<file path="src/rtl/atm_pkg.sv">
// rtl/atm_pkg.sv - shared key codes, state encoding and helpers for the ATM PIN entry block
// Purpose: key-code constants, FSM state type and a digit classifier shared by the
//          PIN entry top, its interface users and the rest of the ATM controller.
// Ports:   none (package).
package atm_pkg;

  localparam logic [3:0] KEY_CLEAR = 4'hA;
  localparam logic [3:0] KEY_BKSP  = 4'hB;
  localparam logic [3:0] KEY_ENTER = 4'hE;

  typedef enum logic [1:0] {
    IDLE  = 2'd0,
    ENTRY = 2'd1,
    HOLD  = 2'd2
  } state_t;

  function automatic logic is_digit(input logic [3:0] code);
    return code <= 4'd9;
  endfunction

endpackage

</file>
<file path="src/rtl/atm_pin_entry_if.sv">
// rtl/atm_pin_entry_if.sv - keypad in / PIN out signal bundle for atm_pin_entry
// Purpose: groups the card level, keypad strobe and PIN valid/ready handshake.
// Ports (signals):
//   card_inserted, key_valid, key_code[3:0], pin_ready       - toward the PIN entry block
//   pin_value[4*PIN_DIGITS-1:0], pin_valid, digit_count,
//   entry_error, entry_timeout                               - from the PIN entry block
// Modports: master = keypad/controller side, slave = atm_pin_entry.
interface atm_pin_entry_if #(
  parameter int PIN_DIGITS = 4,
  parameter int CNT_W      = 3
);
  logic                    card_inserted;
  logic                    key_valid;
  logic [3:0]              key_code;
  logic                    pin_ready;
  logic [4*PIN_DIGITS-1:0] pin_value;
  logic                    pin_valid;
  logic [CNT_W-1:0]        digit_count;
  logic                    entry_error;
  logic                    entry_timeout;

  modport master (
    output card_inserted, key_valid, key_code, pin_ready,
    input  pin_value, pin_valid, digit_count, entry_error, entry_timeout
  );

  modport slave (
    input  card_inserted, key_valid, key_code, pin_ready,
    output pin_value, pin_valid, digit_count, entry_error, entry_timeout
  );
endinterface

</file>
<file path="src/rtl/atm_entry_timer.sv">
// rtl/atm_entry_timer.sv - inactivity down-counter with clear/enable and expire pulse
// Purpose: counts enabled cycles down from CYCLES-1; expire is high in the enabled
//          cycle the count sits at zero, after which the counter reloads.
// Ports:
//   clk, rst  - clock, synchronous active-high reset
//   clr       - reload the counter (activity seen)
//   en        - count this cycle
//   expire    - combinational pulse, en && count==0
module atm_entry_timer #(
  parameter int CYCLES = 1000
) (
  input  logic clk,
  input  logic rst,
  input  logic clr,
  input  logic en,
  output logic expire
);
  localparam int W = (CYCLES > 1) ? $clog2(CYCLES) : 1;
  localparam logic [W-1:0] LOAD = W'(CYCLES - 1);

  logic [W-1:0] cnt_q;

  assign expire = en && (cnt_q == '0);

  always_ff @(posedge clk) begin
    if (rst || clr || expire) begin
      cnt_q <= LOAD;
    end else if (en) begin
      cnt_q <= cnt_q - W'(1);
    end
  end
endmodule

</file>
<file path="src/rtl/atm_pin_entry.sv">
// rtl/atm_pin_entry.sv - keypad digit collector delivering a BCD PIN over valid/ready
// Purpose: collects digit strobes into a BCD word (first key in the top nibble),
//          handles CLEAR/BACKSPACE/ENTER, and holds the finished PIN until accepted.
//          Build option ATM_PIN_TIMEOUT_EN adds an inactivity timeout that discards a
//          partial entry; without it entry_timeout is tied low.
// Ports:
//   clk, rst  - clock, synchronous active-high reset
//   bus       - atm_pin_entry_if.slave: card_inserted, key_valid/key_code, pin_ready in;
//               pin_value/pin_valid, digit_count, entry_error, entry_timeout out
module atm_pin_entry
  import atm_pkg::*;
#(
  parameter int PIN_DIGITS     = 4,
  parameter int TIMEOUT_CYCLES = 1000,
  parameter int CNT_W          = 3
) (
  input  logic clk,
  input  logic rst,
  atm_pin_entry_if.slave bus
);
  localparam int W = 4 * PIN_DIGITS;
  localparam logic [CNT_W-1:0] FULL = CNT_W'(PIN_DIGITS);

  state_t           state_q, state_d;
  logic [W-1:0]     buf_q, buf_d;
  logic [CNT_W-1:0] cnt_q, cnt_d;
  logic             valid_q;
  logic             err_q, err_d;
  logic             tmo_q, tmo_d;
  logic             timer_expire;

`ifdef ATM_PIN_TIMEOUT_EN
  logic timer_clr;
  logic timer_en;

  // Any strobe seen in ENTRY counts as activity; outside ENTRY the timer is parked.
  assign timer_en  = (state_q == ENTRY) && (cnt_q != '0);
  assign timer_clr = (state_q != ENTRY) || bus.key_valid;

  atm_entry_timer #(
    .CYCLES (TIMEOUT_CYCLES)
  ) u_timer (
    .clk    (clk),
    .rst    (rst),
    .clr    (timer_clr),
    .en     (timer_en),
    .expire (timer_expire)
  );
`else
  assign timer_expire = 1'b0;
`endif

  always_comb begin
    state_d = state_q;
    buf_d   = buf_q;
    cnt_d   = cnt_q;
    err_d   = 1'b0;
    tmo_d   = 1'b0;
    if (!bus.card_inserted) begin
      // Card removal overrides every other input.
      state_d = IDLE;
      buf_d   = '0;
      cnt_d   = '0;
    end else begin
      case (state_q)
        IDLE: state_d = ENTRY;
        ENTRY: begin
          if (timer_expire) begin
            // A key landing on the expiry cycle is dropped.
            buf_d = '0;
            cnt_d = '0;
            tmo_d = 1'b1;
          end else if (bus.key_valid) begin
            if (is_digit(bus.key_code)) begin
              if (cnt_q < FULL) begin
                buf_d = {buf_q[W-5:0], bus.key_code};
                cnt_d = cnt_q + CNT_W'(1);
              end else begin
                err_d = 1'b1;
              end
            end else begin
              case (bus.key_code)
                KEY_BKSP: begin
                  if (cnt_q != '0) begin
                    buf_d = buf_q >> 4;
                    cnt_d = cnt_q - CNT_W'(1);
                  end
                end
                KEY_CLEAR: begin
                  buf_d = '0;
                  cnt_d = '0;
                end
                KEY_ENTER: begin
                  if (cnt_q == FULL) state_d = HOLD;
                  else               err_d   = 1'b1;
                end
                default: err_d = 1'b1;
              endcase
            end
          end
        end
        HOLD: begin
          // pin_valid is high throughout HOLD, so pin_ready alone completes the handshake.
          if (bus.pin_ready) begin
            state_d = ENTRY;
            buf_d   = '0;
            cnt_d   = '0;
          end
        end
        default: state_d = IDLE;
      endcase
    end
  end

  always_ff @(posedge clk) begin
    if (rst) begin
      state_q <= IDLE;
      buf_q   <= '0;
      cnt_q   <= '0;
      valid_q <= 1'b0;
      err_q   <= 1'b0;
      tmo_q   <= 1'b0;
    end else begin
      state_q <= state_d;
      buf_q   <= buf_d;
      cnt_q   <= cnt_d;
      valid_q <= (state_d == HOLD);
      err_q   <= err_d;
      tmo_q   <= tmo_d;
    end
  end

  assign bus.pin_value     = buf_q;
  assign bus.pin_valid     = valid_q;
  assign bus.digit_count   = cnt_q;
  assign bus.entry_error   = err_q;
  assign bus.entry_timeout = tmo_q;
endmodule

</file>
<file path="src/flat_wrapper.sv">
// flat-port wrapper written by rule: the top's interface ports become plain ports
module atm_pin_entry_flat import atm_pkg::*;
#(
  parameter int PIN_DIGITS     = 4,
  parameter int TIMEOUT_CYCLES = 1000,
  parameter int CNT_W          = 3
)
  (clk, rst, bus_card_inserted, bus_key_valid, bus_key_code, bus_pin_ready, bus_pin_value, bus_pin_valid, bus_digit_count, bus_entry_error, bus_entry_timeout);
  atm_pin_entry_if #(.PIN_DIGITS(PIN_DIGITS), .CNT_W(CNT_W)) bus_i ();
  input  logic clk;
  input  logic rst;
  input wire logic [$bits(bus_i.card_inserted)-1:0] bus_card_inserted;
  input wire logic [$bits(bus_i.key_valid)-1:0] bus_key_valid;
  input wire logic [$bits(bus_i.key_code)-1:0] bus_key_code;
  input wire logic [$bits(bus_i.pin_ready)-1:0] bus_pin_ready;
  output wire logic [$bits(bus_i.pin_value)-1:0] bus_pin_value;
  output wire logic [$bits(bus_i.pin_valid)-1:0] bus_pin_valid;
  output wire logic [$bits(bus_i.digit_count)-1:0] bus_digit_count;
  output wire logic [$bits(bus_i.entry_error)-1:0] bus_entry_error;
  output wire logic [$bits(bus_i.entry_timeout)-1:0] bus_entry_timeout;
  assign bus_i.card_inserted = bus_card_inserted;
  assign bus_i.key_valid = bus_key_valid;
  assign bus_i.key_code = bus_key_code;
  assign bus_i.pin_ready = bus_pin_ready;
  assign bus_pin_value = bus_i.pin_value;
  assign bus_pin_valid = bus_i.pin_valid;
  assign bus_digit_count = bus_i.digit_count;
  assign bus_entry_error = bus_i.entry_error;
  assign bus_entry_timeout = bus_i.entry_timeout;
  atm_pin_entry #(.PIN_DIGITS(PIN_DIGITS), .TIMEOUT_CYCLES(TIMEOUT_CYCLES), .CNT_W(CNT_W)) u_core (.clk(clk), .rst(rst), .bus(bus_i));
endmodule
</file>
<file path="config.mk">
export PLATFORM = asap7
export DESIGN_NAME = atm_pin_entry_flat
export DESIGN_NICKNAME = d
export VERILOG_FILES = /design/src/rtl/atm_pkg.sv /design/src/rtl/atm_pin_entry_if.sv /design/src/rtl/atm_entry_timer.sv /design/src/rtl/atm_pin_entry.sv /design/src/flat_wrapper.sv
export SDC_FILE = /design/constraint.sdc
export NUM_CORES = 1
export LEC_CHECK = 0
export ABC_AREA = 1
export BUFFER_PORTS_ARGS = -buffer_cell BUFx4_ASAP7_75t_R
export CAP_MARGIN = 20
export CORE_UTILIZATION = 57
export CORNER = WC
export CTS_CLUSTER_DIAMETER = 10
export DETAILED_ROUTE_END_ITERATION = 10
export GPL_TIMING_DRIVEN = 0
export PLACE_DENSITY_LB_ADDON = 0.3
export SYNTH_ARGS = -nofsm -noshare
export SYNTH_HDL_FRONTEND = slang
export SYNTH_SLANG_ARGS = --single-unit
</file>
<file path="constraint.sdc">
# times in ps, capacitances in fF
create_clock -name clk -period 470 [get_ports clk]
set_input_delay 94 -clock clk [delete_from_list [all_inputs] [get_ports clk]]
set_output_delay 94 -clock clk [all_outputs]
set_load 2 [all_outputs]
</file>
== After elaboration in Yosys (flattened, before gate mapping) ==
Cells that the tools add are included.
Word-level totals
  flip-flop bits (word level): 23
  bits in latches: 0
  bits in writable memories: 0
  memory bits (read-only): 0
  bits of input ports: 9
  logic and storage cells: 56
  memories kept: 0
Operators by class
  add/sub/neg operators: 2
  $mul: 0
  divide/modulo/power cells: 0
  magnitude comparators: 2
  equality and inequality tests: 12
  shift operators: 0
  multiplexer cells: 25
  bitwise operators: 3
  reduce and logical (&&, ||, !) cells: 7
Operators with widths (count)
  16-bit 2-to-1 mux: 5
  16-bit one-hot mux with 2 select lines: 2
  3-bit 2-to-1 mux: 5
  4-bit equality test (second input constant): 3
  2-bit 2-to-1 mux: 6
  3-bit one-hot mux with 2 select lines: 2
  2-bit one-hot mux with 3 select lines: 1
  6-bit AND reduction: 1
  2-bit equality test (second input constant): 2
  4-bit <= comparator (second input constant): 1
  2-bit inequality test (second input constant): 2
  4-bit by 2-bit inequality test with 1-bit output (second input constant): 1
  4-bit by 3-bit inequality test with 1-bit output (second input constant): 1
  2-bit OR reduction: 2
  4-bit OR reduction: 1
  3-bit by 1-bit adder with 3-bit output (second input constant): 1
  3-bit equality test (second input constant): 1
  3-bit less-than comparator (second input constant): 1
  1-bit 2-to-1 mux: 3
  3-bit inequality test (second input constant): 1
  1-bit inverter: 3
  3-bit nonzero test: 1
  3-bit by 1-bit subtractor with 3-bit output (second input constant): 1
  2-bit by 1-bit equality test with 1-bit output (second input constant): 1
  3 further kinds: 3

== Longest topological paths before layout ==
Gate-level depths: netlist of the first run.
  depth after elaboration: 8
  mapped depth: 8
  gate-level depth less buffers: 7

== Worst setup path after synthesis of the first run ==
Ideal clock, no wire load.
  path kind: input to register
  from: in bus_key_code[3]
  to: reg u_core.buf_q[11], in the netlist u_core.bus.pin_value[11]
  library setup time: 30.0 ps
  arrival time: 373.6 ps
  slack: 66.4 ps
  stages on the path: 8
  path buffers: 2
  cell sequence: BUFx6f OAI21x1 AND2x2 OAI21x1 NAND2x2 BUFx3 AND2x2 NOR2x2
On the way
  longest elaborated chain between the ends: 5
  elaborated cells on any way between the ends: 11
RTL lines
  from (decl): RTL line flat_wrapper.sv:14  | input wire logic [$bits(bus_i.key_code)-1:0] bus_key_code;
  4-bit equality test: RTL line atm_pin_entry.sv:82  | case (bus.key_code)
  16-bit one-hot mux with 2 select lines: RTL line atm_pin_entry.sv:82
  16-bit 2-to-1 mux: RTL line atm_pin_entry.sv:74  | if (is_digit(bus.key_code)) begin
  16-bit 2-to-1 mux: RTL line atm_pin_entry.sv:73  | end else if (bus.key_valid) begin
  16-bit one-hot mux with 2 select lines: RTL line atm_pin_entry.sv:65  | case (state_q)
  to (signal assigned): RTL line atm_pin_entry.sv:125  | buf_q <= buf_d;
  to (decl): RTL line atm_pin_entry.sv:25  | logic [W-1:0] buf_q, buf_d;
Several ways; a longest one is shown, not always the timed one. The select of a mux whose other input is x is not followed.
A chain may end at the register's enable or synchronous reset.

== Final worst setup path of the first run ==
  from: reg u_core.state_q[0]
  to: reg u_core.cnt_q[0], in the netlist u_core.bus.digit_count[0]
On the way
  longest elaborated chain between the ends: 3
  elaborated cells on any way between the ends: 10
RTL lines
  from (decl): RTL line atm_pin_entry.sv:24  | state_t state_q, state_d;
  from (signal assigned): RTL line atm_pin_entry.sv:124  | state_q <= state_d;
  2-bit by 1-bit equality test with 1-bit output or 2-bit equality test (tied branches): RTL line atm_pin_entry.sv:65
  4-bit by 2-bit inequality test with 1-bit output (no source line) (tied with other cells)
  6-bit AND reduction (no source line)
  to (signal assigned): RTL line atm_pin_entry.sv:126  | cnt_q <= cnt_d;
  to (decl): RTL line atm_pin_entry.sv:26  | logic [CNT_W-1:0] cnt_q, cnt_d;
Several ways; a longest one is shown, not always the timed one.

==> qor.yml, run 1 <==
min_path:
  min_path_type: "in2reg"
synthesis:
  postSynthAreaPerCell_um2: 0.116
  syn_nets: 214
  synth_top_cell_by_area: "DFFHQNx1"
  synth_comb_area_leader: "simple AND/OR/NAND/NOR gates"
  ys_ff_latch: 22
  synthSimpleGateAreaFrac_pct: 38.4
  synth_warnings: 1
  synthDistinctLibCells: 23
  syn_area_um2: 23.7
  synth_xor_area_share_pct: 0.677
  synthAdderAreaFrac_pct: 0
  yosysTopAreaCellShare_pct: 27.1
  syn_inst: 205
  synth_compound_area_share_pct: 22.9
  synth_area_leaders: "DFFHQNx1 (27%), OAI21x1 (12%), NAND2x1 (10%), AND2x2 (7.4%), AOI21x1 (6.9%)"
  ys_seq_area_share_pct: 27.1
critical_path:
  critPathArrivalTime_ps: 502
  crit_end: "u_core.bus.digit_count[0]$_SDFFE_PP0P_"
  startpoint: "u_core.state_q[0]$_SDFF_PP0_"
  path_max_fanout: 10
  rr_worst_depth: 8
  cp.required_ps: 523
  critPathCaptureType: "flop"
  crit_type: "reg2reg"
  timing.rr.start: "u_core.state_q[0]$_SDFF_PP0_"
  critPathLaunchType: "flop"
  r2r_end: "u_core.bus.digit_count[0]$_SDFFE_PP0P_"
  r2r_setup_slack_ps: 21
grt:
  grt_remaining_overflow: 0
  grt_pass1_vias: 1696
  grt_max_degree: 13
  grt_pass1_wl_um: 694
  grt_usage_pct: 7.74
layout:
  layout.nets: 247
  area_delta_synth_final_pct: 19.1
  finalNonFillerCells: 283
  antenna_cells: 0
  layout-drive-gt1-share_pct: 34.2
  fin_util_pct: 71.4
timing:
  finalSetupTns_ps: 0
  hold_viol_final: 0
  setup_violations: 0
  hold_slack_ps: 60.3
  max-slew-margin-rel_pct: 43.3
  period_share_pct: 95.6
  worst_pin_slew_ps: 181
  rsz0062_at_grt: "false"
  finalCriticalPeriod_ps: 449
  finClkSkew_ps: 6.40
  slew_viol_final: 0
  max_clock_freq_mhz: 2230
floorplanning:
  core_um2: 39.6
  die_h_um: 8.45
  io_pins: 31
  fp.dieArea_um2: 71.4
  rows: 23
  die_w_um: 8.45
  start_util_pct: 59.9
route:
  dr_wl_m3_um: 212
  drt_iter0_markers: 19
  wl_um: 421
  vias: 1689
  antenna_left: 0
  drc: 0
  m4_length_um: 37
  drtPass1Iterations: 2
  vias_per_cell: 5.97
  route.layer.m2.wl_um: 153
  routedWlPerCell_um: 1.49
clock_network:
  post_cts_resized: 0
  cts_buffers: 3
  cts_tree: "done"
  cts.htree.levels: 1
  cts_sinks: 22
  cts_setup_buffers: 0
  insertion_delay_ps: 73
  clk_pin_slew_worst_paths_ps: 62
  cts-root-buf: "BUFx2"
  cts_buffer_depth: 2
  hold_buffers: 0
placement:
  placedCellCount: 279
  port_buffers: 28
  dp_hpwl_um: 327
  gp_congestion: 0.490
pwr:
  clockPowerShare_pct: 23.2
  vdd_drop_max_mv: 1.40
  switching_power_mw: 0.0303
  pwr-share-comb_pct: 28.8
  switching_share_pct: 31.9
  p_leak_nw: 380
  p_per_area_nw_per_um2: 3370
  power.share.sequential_pct: 48.0
  intPower_mw: 0.0645
status:
  outcome: "complete, no violations"
job:
  maxCapViolCount: 0
==> metrics by stage <==
stage / setup slack (ps) / instance area [µm²] / total power [mW]
floorplan: 66.4 / 23.7 / 0.0693
global placement: 8.66 / 27.9 / 0.0748
detailed placement: 6.32 / 27.9 / 0.0750
CTS: 21.8 / 28.2 / 0.0958
global route: 1.81 / 28.2 / 0.0982
finish: 20.9 / 28.2 / 0.0952
==> sequential cells by signal, summed over array words and instances (netlist names) <==
signal                  count
u_core.bus.pin_value       16
u_core.state_q              1
u_core.bus.digit_count      3
u_core.bus.entry_error      1
u_core.bus.pin_valid        1
==> cells in the final DEF (no fill, tap or decap), types with 2 or more instances in the layout <==
cell,Yosys,routed
INVx1,29,29
NAND2x1,28,28
BUFx4,0,28
OAI21x1,24,24
DFFHQNx1,22,22
AND2x2,20,20
NOR2x1,17,17
AOI21x1,14,14
BUFx2,8,11
NOR2x2,11,11
AND3x1,7,7
NAND3x1,5,5
INVx2,3,3
BUFx6f,3,3
AO21x1,3,3
AOI211x1,2,2
OAI22x1,2,2
==> final cells by class <==
cell class | count | area, µm²
multi-input cells | 138 | 14.7
fillers | 228 | 11.3
flip-flops and latches | 22 | 6.42
repair buffers | 28 | 2.86
inverters | 32 | 1.44
well taps | 46 | 1.34
plain buffers | 12 | 1.11
clock buffers | 4 | 0.335
tie cells | 1 | 0.0437
==> cell usage after synthesis (all sizes together) <==
cell	count
NAND2	29
OAI22	2
NAND3	5
DFFHQN	22
AO21	3
AND3	7
AOI211	2
AND2	20
XOR2	1
AOI21	14
TIELO	1
INV	32
NOR2	28
OA21	1
OAI21	24
BUF	12
NOR3	1
OR3	1
==> per-layer routing <==
| metal | share of wire, % | track usage [%] |
|---|---|---|
| M3 | 50 | 16.7 |
| M2 | 36 | 15.9 |
| M7 | 0 | 0 |
| M6 | 0 | 0 |
| M4 | 8.8 | 2.22 |
| M5 | 4.3 | 2.71 |
==> worst min path at each step <==
| stage | startpoint | to | cells after the start |
|---|---|---|---|
| after floorplan | u_core.bus.pin_value[6]$_SDFFE_PP0P_ | u_core.bus.pin_value[6]$_SDFFE_PP0P_ | 2 |
| after global placement | u_core.bus.pin_value[6]$_SDFFE_PP0P_ | u_core.bus.pin_value[6]$_SDFFE_PP0P_ | 2 |
| after detailed placement | u_core.bus.pin_value[9]$_SDFFE_PP0P_ | u_core.bus.pin_value[9]$_SDFFE_PP0P_ | 2 |
| after CTS | bus_pin_ready | u_core.bus.pin_valid$_SDFF_PP0_ | 3 |
| after global routing | bus_pin_ready | u_core.bus.pin_valid$_SDFF_PP0_ | 3 |
| final | bus_pin_ready | u_core.bus.pin_valid$_SDFF_PP0_ | 3 |
==> power by group through the flow <==
stage | combinational, mW | sequential [mW] | clock (mW)
after floorplan | 0.0218 | 0.0475 | 0
after global placement | 0.0272 | 0.0476 | 0
after detailed placement | 0.0274 | 0.0476 | 0
after CTS | 0.0275 | 0.0458 | 0.0225
after global routing | 0.0286 | 0.0458 | 0.0237
final | 0.0274 | 0.0457 | 0.0221
==> critical path, stage by stage (launching register included) <==
cell	delay (ps)
DFFHQNx1	119
INVx2	30
NOR2x1	51
NAND2x1	39
OAI21x1	40
NAND2x2	53
BUFx6f	50
OAI21x1	25
NOR2x2	18
==> cell families after synthesis <==
| logic type | count (synthesis) |
|---|---|
| compound gates | 46 |
| xor+xnor | 1 |
| buf+inv | 44 |
| flops | 22 |
| other cells | 1 |
| simple gates | 91 |
No activity file was read; power rests on OpenSTA's default activity.
==> run 2: changes to the inputs <==
- ABC_AREA: 1 -> not set
- CORE_UTILIZATION: 57 -> 55
- PLACE_DENSITY: not set -> 0.81
- PLACE_DENSITY_LB_ADDON: 0.3 -> not set
==> qor.yml, run 2 <==
critical_path:
  timing.rr.start: "u_core.bus.digit_count[0]$_SDFFE_PP0P_"
  critPathCaptureType: "flop"
  critPathLaunchType: "flop"
  path_max_fanout: 10  # unchanged
  cp.required_ps: 522  # about the same
  startpoint: "u_core.bus.digit_count[0]$_SDFFE_PP0P_"
  path_cells: "NAND2x1 -> OR3x1 -> AO32x1 -> BUFx2 -> BUFx3 -> AND3x1 -> OA21x2"
  crit_type: "reg2reg"
  critPathSlowestCell: "DFFHQNx1"
  cpPeakStageDelay_ps: 120  # about the same
  critPathArrivalTime_ps: 500  # -2 ps
clock_network:
  insertion_delay_ps: 71  # -2 ps
  cts_setup_buffers: 0  # unchanged
  hold_buffers: 0  # unchanged
  cts_buffers: 3  # unchanged
  cts_tree: "done"
  post_cts_resized: 0  # unchanged
  cts_buffer_depth: 2  # unchanged
  cts_sinks: 22  # unchanged
  cts-root-buf: "BUFx2"
  clk_pin_slew_worst_paths_ps: 59  # -3 ps
  cts.htree.levels: 1  # unchanged
layout:
  regArea_um2: 6.42  # unchanged
  layout-drive-gt1-share_pct: 48.4  # +14 points
  mostFrequentLayoutCell: "BUFx4"
  antenna_cells: 0  # unchanged
  layout.nets: 202  # -18%
  fin_util_pct: 72.0  # +0.62 points
  area_delta_synth_final_pct: 21.7
  largest_reg_flops: 16  # unchanged
  mostFrequentLayoutCells: "BUFx4 (27), INVx1 (24), DFFHQNx1 (22)"
  fillers: 183  # -20%
  multi_input_area_um2: 10.0  # -32%
timing:
  max-slew-margin-rel_pct: 66.6  # +23 points
  finClkSkew_ps: 6.67  # +0.263 ps
  rsz0062_at_grt: "false"
  setup_violations: 0  # unchanged
  finalSetupTns_ps: 0  # unchanged
  worst_pin_slew_ps: 107  # -74.6 ps
  hold_viol_final: 0  # unchanged
  slew_viol_final: 0  # unchanged
  period_share_pct: 95.2  # -0.35 points
  setup_ws_ps: 22.5  # +1.66 ps
  hold_slack_ps: 60.3  # -0.0230 ps
  finalCriticalPeriod_ps: 447  # -1.66 ps
  max_clock_freq_mhz: 2230  # +0.37%
synthesis:
  syn_nets: 170  # -21%
  synthAdderAreaFrac_pct: 0  # unchanged
  synth_area_leaders: "DFFHQNx1 (32%), AND2x2 (7.5%), AO221x1 (7.3%), BUFx6f (7.3%), OA21x2 (6.1%)"
  ys_seq_area_share_pct: 32.2  # +5.1 points
  ys.flop_type: "DFFHQNx1"
  ys_ff_latch: 22  # unchanged
  synth_top_cell_by_area: "DFFHQNx1"
  yosys-top-cells-count: "INVx1 (24), DFFHQNx1 (22), AND2x2 (17)"
  synth_compound_area_share_pct: 26.0  # +3.0 points
  synthArstFlopShare_pct: 0  # unchanged
  syn_inst: 161  # -21%
  postSynthAreaPerCell_um2: 0.124  # +7.0%
  synth_comb_area_leader: "compound AO/OA/AOI/OAI gates"
  synthDistinctLibCells: 30  # +30%
  yosys.cell_count.top_type: "INVx1"
  syn_area_um2: 19.9  # -16%
  synthSimpleGateAreaFrac_pct: 23.6  # -15 points
  synth_warnings: 1  # unchanged
  yosysTopAreaCellShare_pct: 32.2  # +5.1 points
  synth_xor_area_share_pct: 0.805  # +0.13 points
route:
  drtPass1Iterations: 5  # +3
  vias_per_cell: 6.59  # +10%
  drt_iter0_markers: 52  # +33
  dr_wl_m3_um: 190  # -10%
  m4_length_um: 33  # -11%
  routedWlPerCell_um: 1.61  # +8.0%
  wl_um: 376  # -11%
  drc: 0  # unchanged
  antenna_left: 0  # unchanged
  vias: 1541  # -8.8%
  route.layer.m2.wl_um: 140  # -8.5%
grt:
  grt_remaining_overflow: 0  # unchanged
  grt_pass1_wl_um: 639  # -7.9%
  grt_usage_pct: 7.50  # -0.24 points
  grt_max_degree: 13  # unchanged
  grt_pass1_vias: 1500  # -12%
min_path:
  hp-start: "bus_pin_ready"
  min_path_type: "in2reg"
placement:
  gp_congestion: 0.481  # -1.9%
  port_buffers: 27  # -3.6%
  place_ws_ps: 30.6  # +24.3 ps
  dp_hpwl_um: 286  # -13%
job:
  maxCapViolCount: 0  # unchanged
floorplanning:
  core_um2: 33.7  # -15%
  rows: 21  # -8.7%
  die_h_um: 8.02  # -5.1%
  io_pins: 31  # unchanged
  fp.dieArea_um2: 64.3  # -9.9%
  start_util_pct: 59.2  # -0.73 points
  die_w_um: 8.02  # -5.1%
status:
  outcome: "complete, no violations"
pwr:
  p_per_area_nw_per_um2: 3310  # -1.8%
  vdd_drop_max_mv: 1.15  # -18%
  p_total_mw: 0.0803  # -16%
  p_leak_nw: 401  # +5.5%
[run 2: path summary, 6_finish.rpt]
kind         slack [ps]                               endpoint  cells past startpoint
min                  60        u_core.bus.pin_valid$_SDFF_PP0_                      3
min reg2reg         109      u_core.bus.entry_error$_SDFF_PP0_                      1
max reg2reg          23  u_core.bus.pin_value[12]$_SDFFE_PP0P_                      7
max                  23  u_core.bus.pin_value[12]$_SDFFE_PP0P_                      7
[run 2: area by class of cell]
type / instances / share of cell area, %
multi-input cells: 94 / 41.4
tie cells: 1 / 0.180
inverters: 25 / 4.57
clock buffers: 4 / 1.38
repair buffers: 27 / 11.4
flip-flops and latches: 22 / 26.5
well taps: 42 / 5.05
plain buffers: 19 / 9.56
[run 2: metal layers]
metal	share of wire, %	track usage (%)	vias up
M7	0	0	-
M6	0	0	0
M5	2.9	2.37	0
M4	8.8	1.89	18
M3	51	16.0	97
M2	37	16.1	816
M1	-	-	610
[run 2: cell families (layout without fill, tap and decap cells)]
group	count (synthesis)	after routing
other	1	1
XOR/XNOR	1	1
buffers and inverters	44	75
AND/OR/NAND/NOR	50	50
flip-flops	22	22
AO/OA/AOI/OAI	43	43
[run 2: stage by stage]
step	cells	cell area (µm²)
global route	234	24.2
floorplan	161	19.9
detailed placement	230	23.9
global placement	230	23.9
finish	234	24.2
CTS	234	24.2
[run 2: power by group]
group          internal, mW  switching [mW]
clock               0.00816          0.0131
sequential           0.0440        0.000398
combinational       0.00736         0.00685
total                0.0596          0.0203
[run 2: critical path: cells and delay by family, from the launching register on]
family                 cells  cell delay [ps]
buffers and inverters      2               98
AND/OR/NAND/NOR            3              142
flip-flops                 1              120
AO/OA/AOI/OAI              2               67
